<file path="config.mk">
export PLATFORM = asap7
export DESIGN_NAME = fft8_out_ser
export DESIGN_NICKNAME = d
export VERILOG_FILES = /design/src/rtl/fft_pkg.sv /design/src/rtl/fft8_bank.sv /design/src/rtl/fft8_out_ser.sv
export SDC_FILE = /design/constraint.sdc
export NUM_CORES = 1
export LEC_CHECK = 0
export ABC_AREA = 1
export BUFFER_PORTS_ARGS = -buffer_cell BUFx2_ASAP7_75t_R
export CORE_ASPECT_RATIO = 1.1
export CORE_MARGIN = 2
export CORE_UTILIZATION = 25
export CORNER = WC
export DETAILED_ROUTE_END_ITERATION = 16
export PLACE_DENSITY_LB_ADDON = 0.15
export SLEW_MARGIN = 20
export SYNTH_ARGS = -nofsm -noshare
export SYNTH_HDL_FRONTEND = slang
export SYNTH_SLANG_ARGS = --single-unit
</file>
<file path="constraint.sdc">
# times in ps, capacitances in fF
create_clock -name clk -period 460 [get_ports clk]
set_input_delay 92 -clock clk [delete_from_list [all_inputs] [get_ports clk]]
set_output_delay 92 -clock clk [all_outputs]
set_load 3 [all_outputs]
</file>
<file path="src/rtl/fft_pkg.sv">
// Shared types for the 8-point FFT datapath: frame geometry and complex word layout.
// No logic; types and constants only.
// No flow control; consumers define their own handshakes.
package fft_pkg;

    localparam int FFT_NPT = 8;
    localparam int FFT_CW  = 64;

    // One complex coefficient, real part in the upper half
    typedef struct packed {
        logic signed [31:0] re;
        logic signed [31:0] im;
    } cplx_t;

    // A whole 8-point result frame, coefficient k at index k
    typedef cplx_t [7:0] frame_t;

endpackage

</file>
<file path="src/rtl/fft8_bank.sv">
// One ping-pong half: holds a full 8-coefficient frame and muxes out one word by index.
// Write lands at the clock edge; read is a pure register mux (zero latency).
// No flow control; the owner decides when to write and which word to present.
import fft_pkg::*;

module fft8_bank (
    input  logic       clk,
    input  logic       we,
    input  frame_t     wdata,
    input  logic [2:0] rd_idx,
    output cplx_t      rdata
);

    frame_t mem;

    // Whole-frame capture; contents are don't-care until written, so no reset
    always_ff @(posedge clk) begin
        if (we) begin
            mem <= wdata;
        end
    end

    assign rdata = mem[rd_idx];

endmodule

</file>
<file path="src/rtl/fft8_out_ser.sv">
// Serializes 8-point FFT result frames into a valid/ready word stream via a ping-pong buffer.
// First word valid the cycle after the capture strobe; 1 word/cycle sustained with ready high.
// Holds the word while out_ready is low; raises stall when both banks are full, drops and flags ovf otherwise.
import fft_pkg::*;

module fft8_out_ser #(
    parameter int DW  = FFT_CW,
    parameter int NPT = FFT_NPT
) (
    input  logic          clk,
    input  logic          rst,
    input  logic          in_valid,
    input  logic [DW-1:0] x0,
    input  logic [DW-1:0] x1,
    input  logic [DW-1:0] x2,
    input  logic [DW-1:0] x3,
    input  logic [DW-1:0] x4,
    input  logic [DW-1:0] x5,
    input  logic [DW-1:0] x6,
    input  logic [DW-1:0] x7,
    output logic          stall,
    output logic [DW-1:0] out_data,
    output logic          out_valid,
    input  logic          out_ready,
    output logic [2:0]    out_index,
    output logic          out_last,
    output logic          ovf,
    input  logic          ovf_clr
);

    localparam logic [2:0] LAST_IDX = 3'(NPT - 1);

    logic [1:0] full;
    logic [1:0] full_nxt;
    logic       wr_bank;
    logic       rd_bank;
    logic [2:0] rd_idx;

    frame_t     wframe;
    cplx_t      rdata0;
    cplx_t      rdata1;
    cplx_t      rsel;

    logic       cap;
    logic       drop;
    logic       hs;
    logic       done;

    assign wframe = {x7, x6, x5, x4, x3, x2, x1, x0};

    // Stall is a pure decode of the occupancy flags, never of out_ready
    assign stall = &full;
    assign cap   = in_valid && !stall;
    assign drop  = in_valid && stall;

    assign out_valid = full[rd_bank];
    assign hs        = out_valid && out_ready;
    assign done      = hs && (rd_idx == LAST_IDX);

    fft8_bank u_bank0 (
        .clk    (clk),
        .we     (cap && !wr_bank),
        .wdata  (wframe),
        .rd_idx (rd_idx),
        .rdata  (rdata0)
    );

    fft8_bank u_bank1 (
        .clk    (clk),
        .we     (cap && wr_bank),
        .wdata  (wframe),
        .rd_idx (rd_idx),
        .rdata  (rdata1)
    );

    assign rsel      = rd_bank ? rdata1 : rdata0;
    // Empty banks present zero so stale or never-written contents stay invisible
    assign out_data  = out_valid ? rsel : '0;
    assign out_index = rd_idx;
    assign out_last  = (rd_idx == LAST_IDX);

    // Next occupancy: a capture and a final-word drain never touch the same bank
    always_comb begin
        full_nxt = full;
        if (done) begin
            full_nxt[rd_bank] = 1'b0;
        end
        if (cap) begin
            full_nxt[wr_bank] = 1'b1;
        end
    end

    // Bank pointers, read index and sticky overflow; reset discards any buffered frames
    always_ff @(posedge clk) begin
        if (rst) begin
            full    <= 2'b00;
            wr_bank <= 1'b0;
            rd_bank <= 1'b0;
            rd_idx  <= 3'd0;
            ovf     <= 1'b0;
        end else begin
            full <= full_nxt;
            if (cap) begin
                wr_bank <= ~wr_bank;
            end
            if (hs) begin
                rd_idx <= done ? 3'd0 : rd_idx + 3'd1;
            end
            if (done) begin
                rd_bank <= ~rd_bank;
            end
            if (drop) begin
                ovf <= 1'b1;
            end else if (ovf_clr) begin
                ovf <= 1'b0;
            end
        end
    end

endmodule

</file>
# After elaboration in Yosys (flattened, before gate mapping)
# Index checks and enable logic that the tools add are counted.
dict set report op_classes {
  reduce_logical 12
  bitwise_logic 5
  order_cmp 5
  eq_ne 1
  mux 17
  add_sub_neg 1
}
# operator n
set ops {}
lappend ops {{64-bit binary-select mux with 3-bit select} 2}
lappend ops {{64-bit 2-to-1 mux} 4}
lappend ops {{1-bit logical AND} 8}
lappend ops {{1-bit 2-to-1 mux} 6}
lappend ops {{1-bit by 2-bit less-than comparator with 1-bit output, second input constant} 2}
lappend ops {{3-bit by 4-bit less-than comparator with 1-bit output, second input constant} 1}
lappend ops {{2-bit 2-to-1 mux} 2}
lappend ops {{3-bit by 1-bit adder with 3-bit output, second input constant} 1}
lappend ops {{3-bit == test, second input constant} 1}
lappend ops {{3-bit 2-to-1 mux} 1}
lappend ops {{2-bit bitwise AND} 1}
lappend ops {{1-bit demux with 1-bit select} 2}
lappend ops {{1-bit greater-or-equal comparator, second input constant} 2}
lappend ops {{1-bit zero test} 2}
lappend ops {{1-bit NOT} 2}
lappend ops {{2-bit NOT} 1}
lappend ops {{2-bit OR} 1}
lappend ops {{2-bit AND reduction} 1}
lappend ops {{2-bit nonzero test} 1}
dict set report totals {
  regBits 1032
  out_inout_bits 71
  wordCells 78
}

# Depth between registers and ports, before layout
# Gate-level depths: netlist of the first run.
dict set report depth {
  ltp_word 9
  ltp_mapped 10
}

# Modules after synthesis
# Synthesis of the first run repeated with hierarchy kept, for this count alone.
dict set report hier_totals {
  hier_cells 5434
  area_unflattened_um2 728.402
}
# module seq_area_each_um2 area_per_inst_um2 cells_per_inst instances
set modules_own_cells {}
lappend modules_own_cells {fft8_bank 149.299 351.509 2584 2}
lappend modules_own_cells {fft8_out_ser 2.333 25.384 266 1}

# Least setup slack after synthesis of the first run
# Ideal clock, no wire load.
dict set report synth_path {
  kind {flip-flop to output port}
  start {register rd_idx[0], in the netlist out_index[0]}
  end {output out_data[54]}
  arrival_ps 359.3
  stages_incl_launch_ff 11
  path_buffers 4
  path_slack_ps 8.7
  required_ps 368.0
  cell_sequence {DFFHQNx1 > BUFx3 > INVx2 > BUFx6f > BUFx3 > BUFx3 > NOR2x1 > OAI21x1 > AOI21x1 > OAI21x1 > AOI21x1}
}
dict set report synth_via {
  elab_chain_len 4
}
# item line
set synth_rtl {}
lappend synth_rtl {{start: declaration} fft8_out_ser.sv:37} ;# logic [2:0] rd_idx;
lappend synth_rtl {{start signal: assignment} fft8_out_ser.sv:107} ;# rd_idx <= done ? 3'd0 : rd_idx + 3'd1;
lappend synth_rtl {{64-bit binary-select mux with 3-bit select} fft8_bank.sv:23} ;# assign rdata = mem[rd_idx];
lappend synth_rtl {{64-bit 2-to-1 mux (implied by the code)} fft8_bank.sv:23}
lappend synth_rtl {{64-bit 2-to-1 mux *} fft8_out_ser.sv:76} ;# assign rsel = rd_bank ? rdata1 : rdata0;
lappend synth_rtl {{64-bit 2-to-1 mux *} fft8_out_ser.sv:78} ;# assign out_data = out_valid ? rsel : '0;
lappend synth_rtl {{end: declaration} fft8_out_ser.sv:22} ;# output logic [DW-1:0] out_data,
# Every way passes the cells marked *; elsewhere a longest branch is shown, timed or not. The select of a mux whose other input is x is not followed.

# Final worst setup path of the first run
dict set report layout_path {
  start {register rd_idx[0], in the netlist out_index[0]}
  end {output out_data[40]}
}
# The elaborated chain is that of the path after synthesis.

==> metrics.txt, run 1 <==
slew margin rel. 47.0%; CTS Sinks 1032; Top Ports 588; DRC viols 0; P_leak 11.5 uW; maximum VDD drop 4.01 mV; Worst-path clk slew 21 ps; full die area 3420 sq um; Synth top area share 40.5%; Initial Util 25.1%; Max-cap violations 0; CTS Buffer Depth 3; post-synthesis cell area 742 sq um; Final Max Slew Viols 0; Via density 6.98; Tot GR Track Use 7.86%; hpwl dp 17400 um; final non-filler cell total 7710; Clock Latency Late Sink 135 ps; CP Capture Type output port; Worst Reg2Reg Path Length in Cells 6; final hold viol count 0; Inserted Diodes 0; clock buffer count from CTS 69; GR Overflow Total 0; Yosys Warn Count 1; CTS tree done; setup ws final -216 ps; Fmax 1480 MHz; Place WS -115 ps; ys async rst share 0%; Pwr Total 7010 uW; status complete, but fails checks; port bufs 587; largest cells by area after synthesis DFFHQNx1 (41%), OA21x2 (14%), NAND2x1 (12%); Worst Min Path Start x4[37]; Detail Route Antenna Nets 0; first-pass GRT wire length 33000 um; Endpoint, Worst Hold u_bank1.mem[293]; Layout area overhead 23.9%; Synth Area per Inst 0.134 sq um; Post-Layout Inst Area 920 sq um; Worst R2R End u_bank1.mem[275]; Initial DRT Pass Iterations 4; core footprint 2960 sq um; post-place instance area 808 sq um; count leader, synth DFFHQNx1; DRT Wirelength 23000 um; period utilization 147%; critical path peak fanout 12; Worst R2R Start full[0]; count of cell types in the netlist 21; share of cells above drive strength 1 42.6%; DR vias 53800; Die W 56.0 um; Final GP Congestion 0.559; Clock Skew 11.9 ps; final setup violation count 86; Min-Delay Path Depth 3; CP Launch Type register; arrival time worst endpoint 584 ps; RSZ-0062 raised after global routing true; H-tree Lvls 3; syn nets 6071; worst path required time 368 ps; reg-to-reg slack, setup -15 ps; Final Util 31.1%; Min Clock Period, post-route 676 ps; WS Path Type reg -> out; DR iter-0 viols 530; Nets 7545; Root Buffer BUFx16f; worst-margin pin slew 170 ps; Rows 211; FILL cells 13800; Power Dens Cells 7620 nW/um^2; Post-synth top cells DFFHQNx1 (1032), NAND2x1 (1028), NOR2x1 (1026); Synth Flop Type DFFHQNx1; cell taking the most area after synthesis DFFHQNx1; worst min path class in -> reg; failing checks negative setup slack; placed cell count 6741; die height 61.2 um; largest net degree at the start of global routing 51; register area share after synthesis 40.5%; Synth Register Bits 1032; WL/cell 2.98 um; vias in the first global route 50200; Gate Count Post-Synth 5554
==> final cells by class <==
| cell class | count | area (sq um) | share of cell area (%) |
|---|---|---|---|
| inverter | 12 | 0.933 | 0.101 |
| timing repair inverter | 1 | 0.321 | 0.0349 |
| timing repair buffer | 1853 | 162 | 17.6 |
| sequential | 1032 | 301 | 32.7 |
| clock inverter | 13 | 3.09 | 0.336 |
| multi-input combinational | 4059 | 399 | 43.3 |
| tap | 635 | 18.5 | 2.01 |
| clock buffer | 105 | 35.5 | 3.86 |
==> layer usage <==
metal | GRT usage (%) | vias to the layer above | routed length, um
M1 | - | 21200 | -
M2 | 19.1 | 30300 | 10100
M3 | 15.6 | 1967 | 10800
M4 | 2.27 | 360 | 1660
M5 | 1.14 | 2 | 485
M6 | 0 | 0 | 0
M7 | 0 | - | 0
==> logic make-up (layout without fill, tap and decap cells) <==
kind of cell	after synthesis	after routing	share of synthesized area, %
DFF	1032	1032	40.5
AOI/OAI and AO/OA	1996	1996	29.3
and+or+nand+nor	2063	2063	24.3
buffers and inverters	463	1984	5.79
==> layout by cell type (no fill, tap or decap), drive strengths merged <==
master and count:
BUF 1958, DFFHQN 1032, NAND2 1028, NOR2 1027, OA21 1025, OAI21 643, AOI21 324, INV 18
CKINVDC 8, AO21 3, AND3 3, AND2 3, OR3 2, AOI221 1
==> metrics by stage <==
step	hold slack, ps	setup TNS, ps
floorplan	96.2	0
global placement	98.9	-16545
detailed placement	99.2	-16614
CTS	0.0228	-16449
global route	8.57	-18624
finish	24.5	-13595
==> flip-flops by register name (all words and copies together), names as in the netlist <==
| name | flops |
|---|---|
| rd_bank | 1 |
| ovf | 1 |
| u_bank0.mem | 512 |
| u_bank1.mem | 512 |
| full | 2 |
| out_index | 3 |
| wr_bank | 1 |
==> worst max path at each step <==
stage,depth (start not counted),to,startpoint
after global routing,11,out_data[58],out_index[0]
after floorplan,10,out_data[54],out_index[0]
final,10,out_data[40],out_index[0]
after global placement,9,out_data[54],out_index[0]
after detailed placement,9,out_data[54],out_index[0]
after CTS,10,out_data[14],out_index[0]
==> critical path, stage by stage, from the launching register on <==
cell       delay, ps
DFFHQNx3         113
BUFx6f            47
CKINVDCx8         26
BUFx12f           37
BUFx12f           42
NOR2x1            19
OAI21x1           22
AOI21x1           25
OAI21x1           26
AOI21x1           27
BUFx3             39
==> repair_timing <==
| action | 4_1_cts | 5_1_grt |
|---|---|---|
| pin swaps | 1 | 1 |
| gates resized for setup | 171 | 48 |
| hold endpoints to repair | 1030 | 0 |
| hold buffers | 832 | 0 |
| setup buffers | 7 | 3 |
| gates cloned | 8 | 1 |
| setup endpoints to repair | 317 | 508 |
==> where the power goes <==
group	internal (uW)	total (uW)	leakage, uW	switching, uW
Combinational	967	1740	7.36	762
Sequential	2730	3080	3.35	340
Clock	1370	2200	0.817	825
Power figures use the tool's default switching activity.
==> run 2: changes to the inputs <==
ABC_AREA = unset   (was 1)
==> run 2 against run 1 <==
Effect of this change:
- the run still ends with negative setup slack unresolved
- sequential share of layout area increased by 4.0 points
- design area decreased by 11%
- sequential power fell by 1%
- flip-flop and latch count is the same
- die area decreased by 11%
- non-clock buffer count fell by 128
- global-route usage shrank 0.27 points
- critical endpoint is now out_data[48]
==> metrics.txt, run 2 <==
Worst-path clk slew 23 ps; WL/cell 3.00 um; Root Buffer BUFx16f; count leader, synth AO21x1; DRC viols 0; commonest non-fill, non-tap cell in the layout AO21x1; area of the multi-input gates 319 sq um; largest net degree at the start of global routing 56; Rows 197; Synth Flop Type DFFHQNx1; Max-cap violations 0; DRT Wirelength 20400 um; cell taking the most area after synthesis DFFHQNx1; Seq pwr share 44.1%; Detail Route Antenna Nets 0; Layout area overhead 25.8%; routed wl M4 1380 um; CTS Sinks 1032; RSZ-0062 raised after global routing true; DR vias 48200; Synth Area per Inst 0.134 sq um; full die area 3030 sq um; clock buffer count from CTS 67; setup ws final -260 ps; final setup violation count 69; worst min path class in -> reg; count of cell types in the netlist 25; status complete, but fails checks; DR iter-0 viols 1064; vias in the first global route 44500; Initial DRT Pass Iterations 4; WS Path Type reg -> out; P_leak 9.99 uW; final non-filler cell total 6804; Initial Util 25.2%; share of cells above drive strength 1 38.0%; core footprint 2590 sq um; Comb pwr share 25.2%; Int Pwr 5120 uW; slew margin rel. 45.9%; Yosys Warn Count 1; Clock Latency Late Sink 132 ps; Power Dens Cells 8410 nW/um^2; placed cell count 5841; Adder-Cell Fraction of Synth Area 0%; register area 301 sq um; largest cells by area after synthesis DFFHQNx1 (46%), AO21x1 (21%), NOR2x1 (14%); Net Sw Frac 25.6%; largest family of logic cells by synthesized area compound AO/OA/AOI/OAI gates; Die W 52.7 um; CTS Buffer Depth 3; Clock Skew 12.8 ps; post-synthesis cell area 652 sq um; Fmax 1390 MHz; Synth Register Bits 1032; syn nets 5398; die height 57.5 um; failing checks negative setup slack; worst-margin pin slew 173 ps; Synth top area share 46.2%; Tot GR Track Use 7.59%; GR Overflow Total 0; Nets 6780; port bufs 587; final hold viol count 0; maximum VDD drop 5.44 mV; Min Hold Slack 19.8 ps; arrival time worst endpoint 628 ps; first-pass GRT wire length 28400 um; Switch Pwr 1760 uW; Top Ports 588; CP Launch Type register; Final Max Slew Viols 0; hpwl dp 14700 um; simple-gate area share of the yosys netlist 20.9%; complex-gate fraction of the synthesized area 27.6%; worst path required time 368 ps; critical path peak fanout 26; most frequent cells in the layout AO21x1 (1535), BUFx2 (1434), DFFHQNx1 (1031); FILL cells 12000; H-tree Lvls 3; Via density 7.09; Final GP Congestion 0.557; Inserted Diodes 0; clock power share 30.7%; ys async rst share 0%; Min Clock Period, post-route 720 ps; Pwr Total 6890 uW; wl on M2 8930 um; Final Util 31.7%; CTS tree done; Gate Count Post-Synth 4881; period utilization 156%; Post-synth top cells AO21x1 (1535), DFFHQNx1 (1032), NOR2x1 (1028); wire length on M3 9190 um; CP Capture Type output port; xor-xnor portion of the synthesized cell area 0.0492%; register area share after synthesis 46.2%
## run 2: what timing repair did
| item | 4_1_cts | 5_1_grt |
|---|---|---|
| setup endpoints to repair | 74 | 96 |
| setup buffers | 0 | 28 |
| hold buffers | 797 | 0 |
| pin swaps | 1 | 30 |
| resized for setup | 66 | 228 |
| endpoints found under the hold margin | 1027 | 0 |
| cloned | 0 | 23 |
## run 2: metrics by stage
step / setup TNS (ps) / worst slack [ps] / area [sq um]
after floorplan: -202 / -3.85 / 653
after global placement: -7809 / -139 / 707
after detailed placement: -7818 / -138 / 707
after CTS: -17763 / -282 / 804
after global routing: -18668 / -295 / 820
final: -16036 / -260 / 820
## run 2: final timing paths
kind / startpoint / slack [ps] / cells after the start / endpoint
worst max-delay path: out_index[0] / -260 / 9 / out_data[48]
worst min-delay path: rst / 20 / 3 / full[1]
worst max register to register: out_index[0] / -54 / 11 / full[0]
worst min register to register: u_bank1.mem[212] / 99 / 2 / u_bank1.mem[212]
## run 2: cell families (layout without fill, tap and decap cells)
kind of cell / Yosys count / count (layout)
DFF: 1032 / 1032
xor gates and xnor gates: 2 / 2
AOI/OAI and AO/OA: 1864 / 1864
buffers and inverters: 423 / 1853
and+or+nand+nor: 1560 / 1560
## run 2: worst max-delay path, cell delays in order (launching register included)
cell and delay (ps):
DFFHQNx3 123, BUFx16f 52, BUFx12f 33, BUFx12f 29, AND2x2 43, AO21x1 31, AO22x1 40, AO221x1 52
OAI22x1 27, BUFx3 43
## run 2: per-layer routing
| metal | vias up | GRT usage [%] | share of wire, % |
|---|---|---|---|
| M7 | - | 0 | 0 |
| M6 | 2 | 0 | 0 |
| M5 | 6 | 2.17 | 4.3 |
| M4 | 498 | 1.96 | 6.8 |
| M3 | 1830 | 14.7 | 45 |
| M2 | 26600 | 18.2 | 44 |
| M1 | 19400 | - | - |
## run 2: power groups by stage
stage | sequential [uW] | clock, uW | combinational, uW
after floorplan | 3060 | 0 | 1350
after global placement | 3110 | 0 | 1590
after detailed placement | 3100 | 0 | 1590
after CTS | 3040 | 2150 | 1700
after global routing | 3070 | 2210 | 1840
final | 3040 | 2110 | 1740
## run 2: final cells by class
type	instances	area share, %
clock inverter	15	0.372
clock buffer	102	4.12
tap	493	1.75
multi-input combinational	3426	38.9
timing repair buffer	1725	17.9
sequential	1032	36.7
timing repair inverter	1	0.0534
inverter	10	0.125
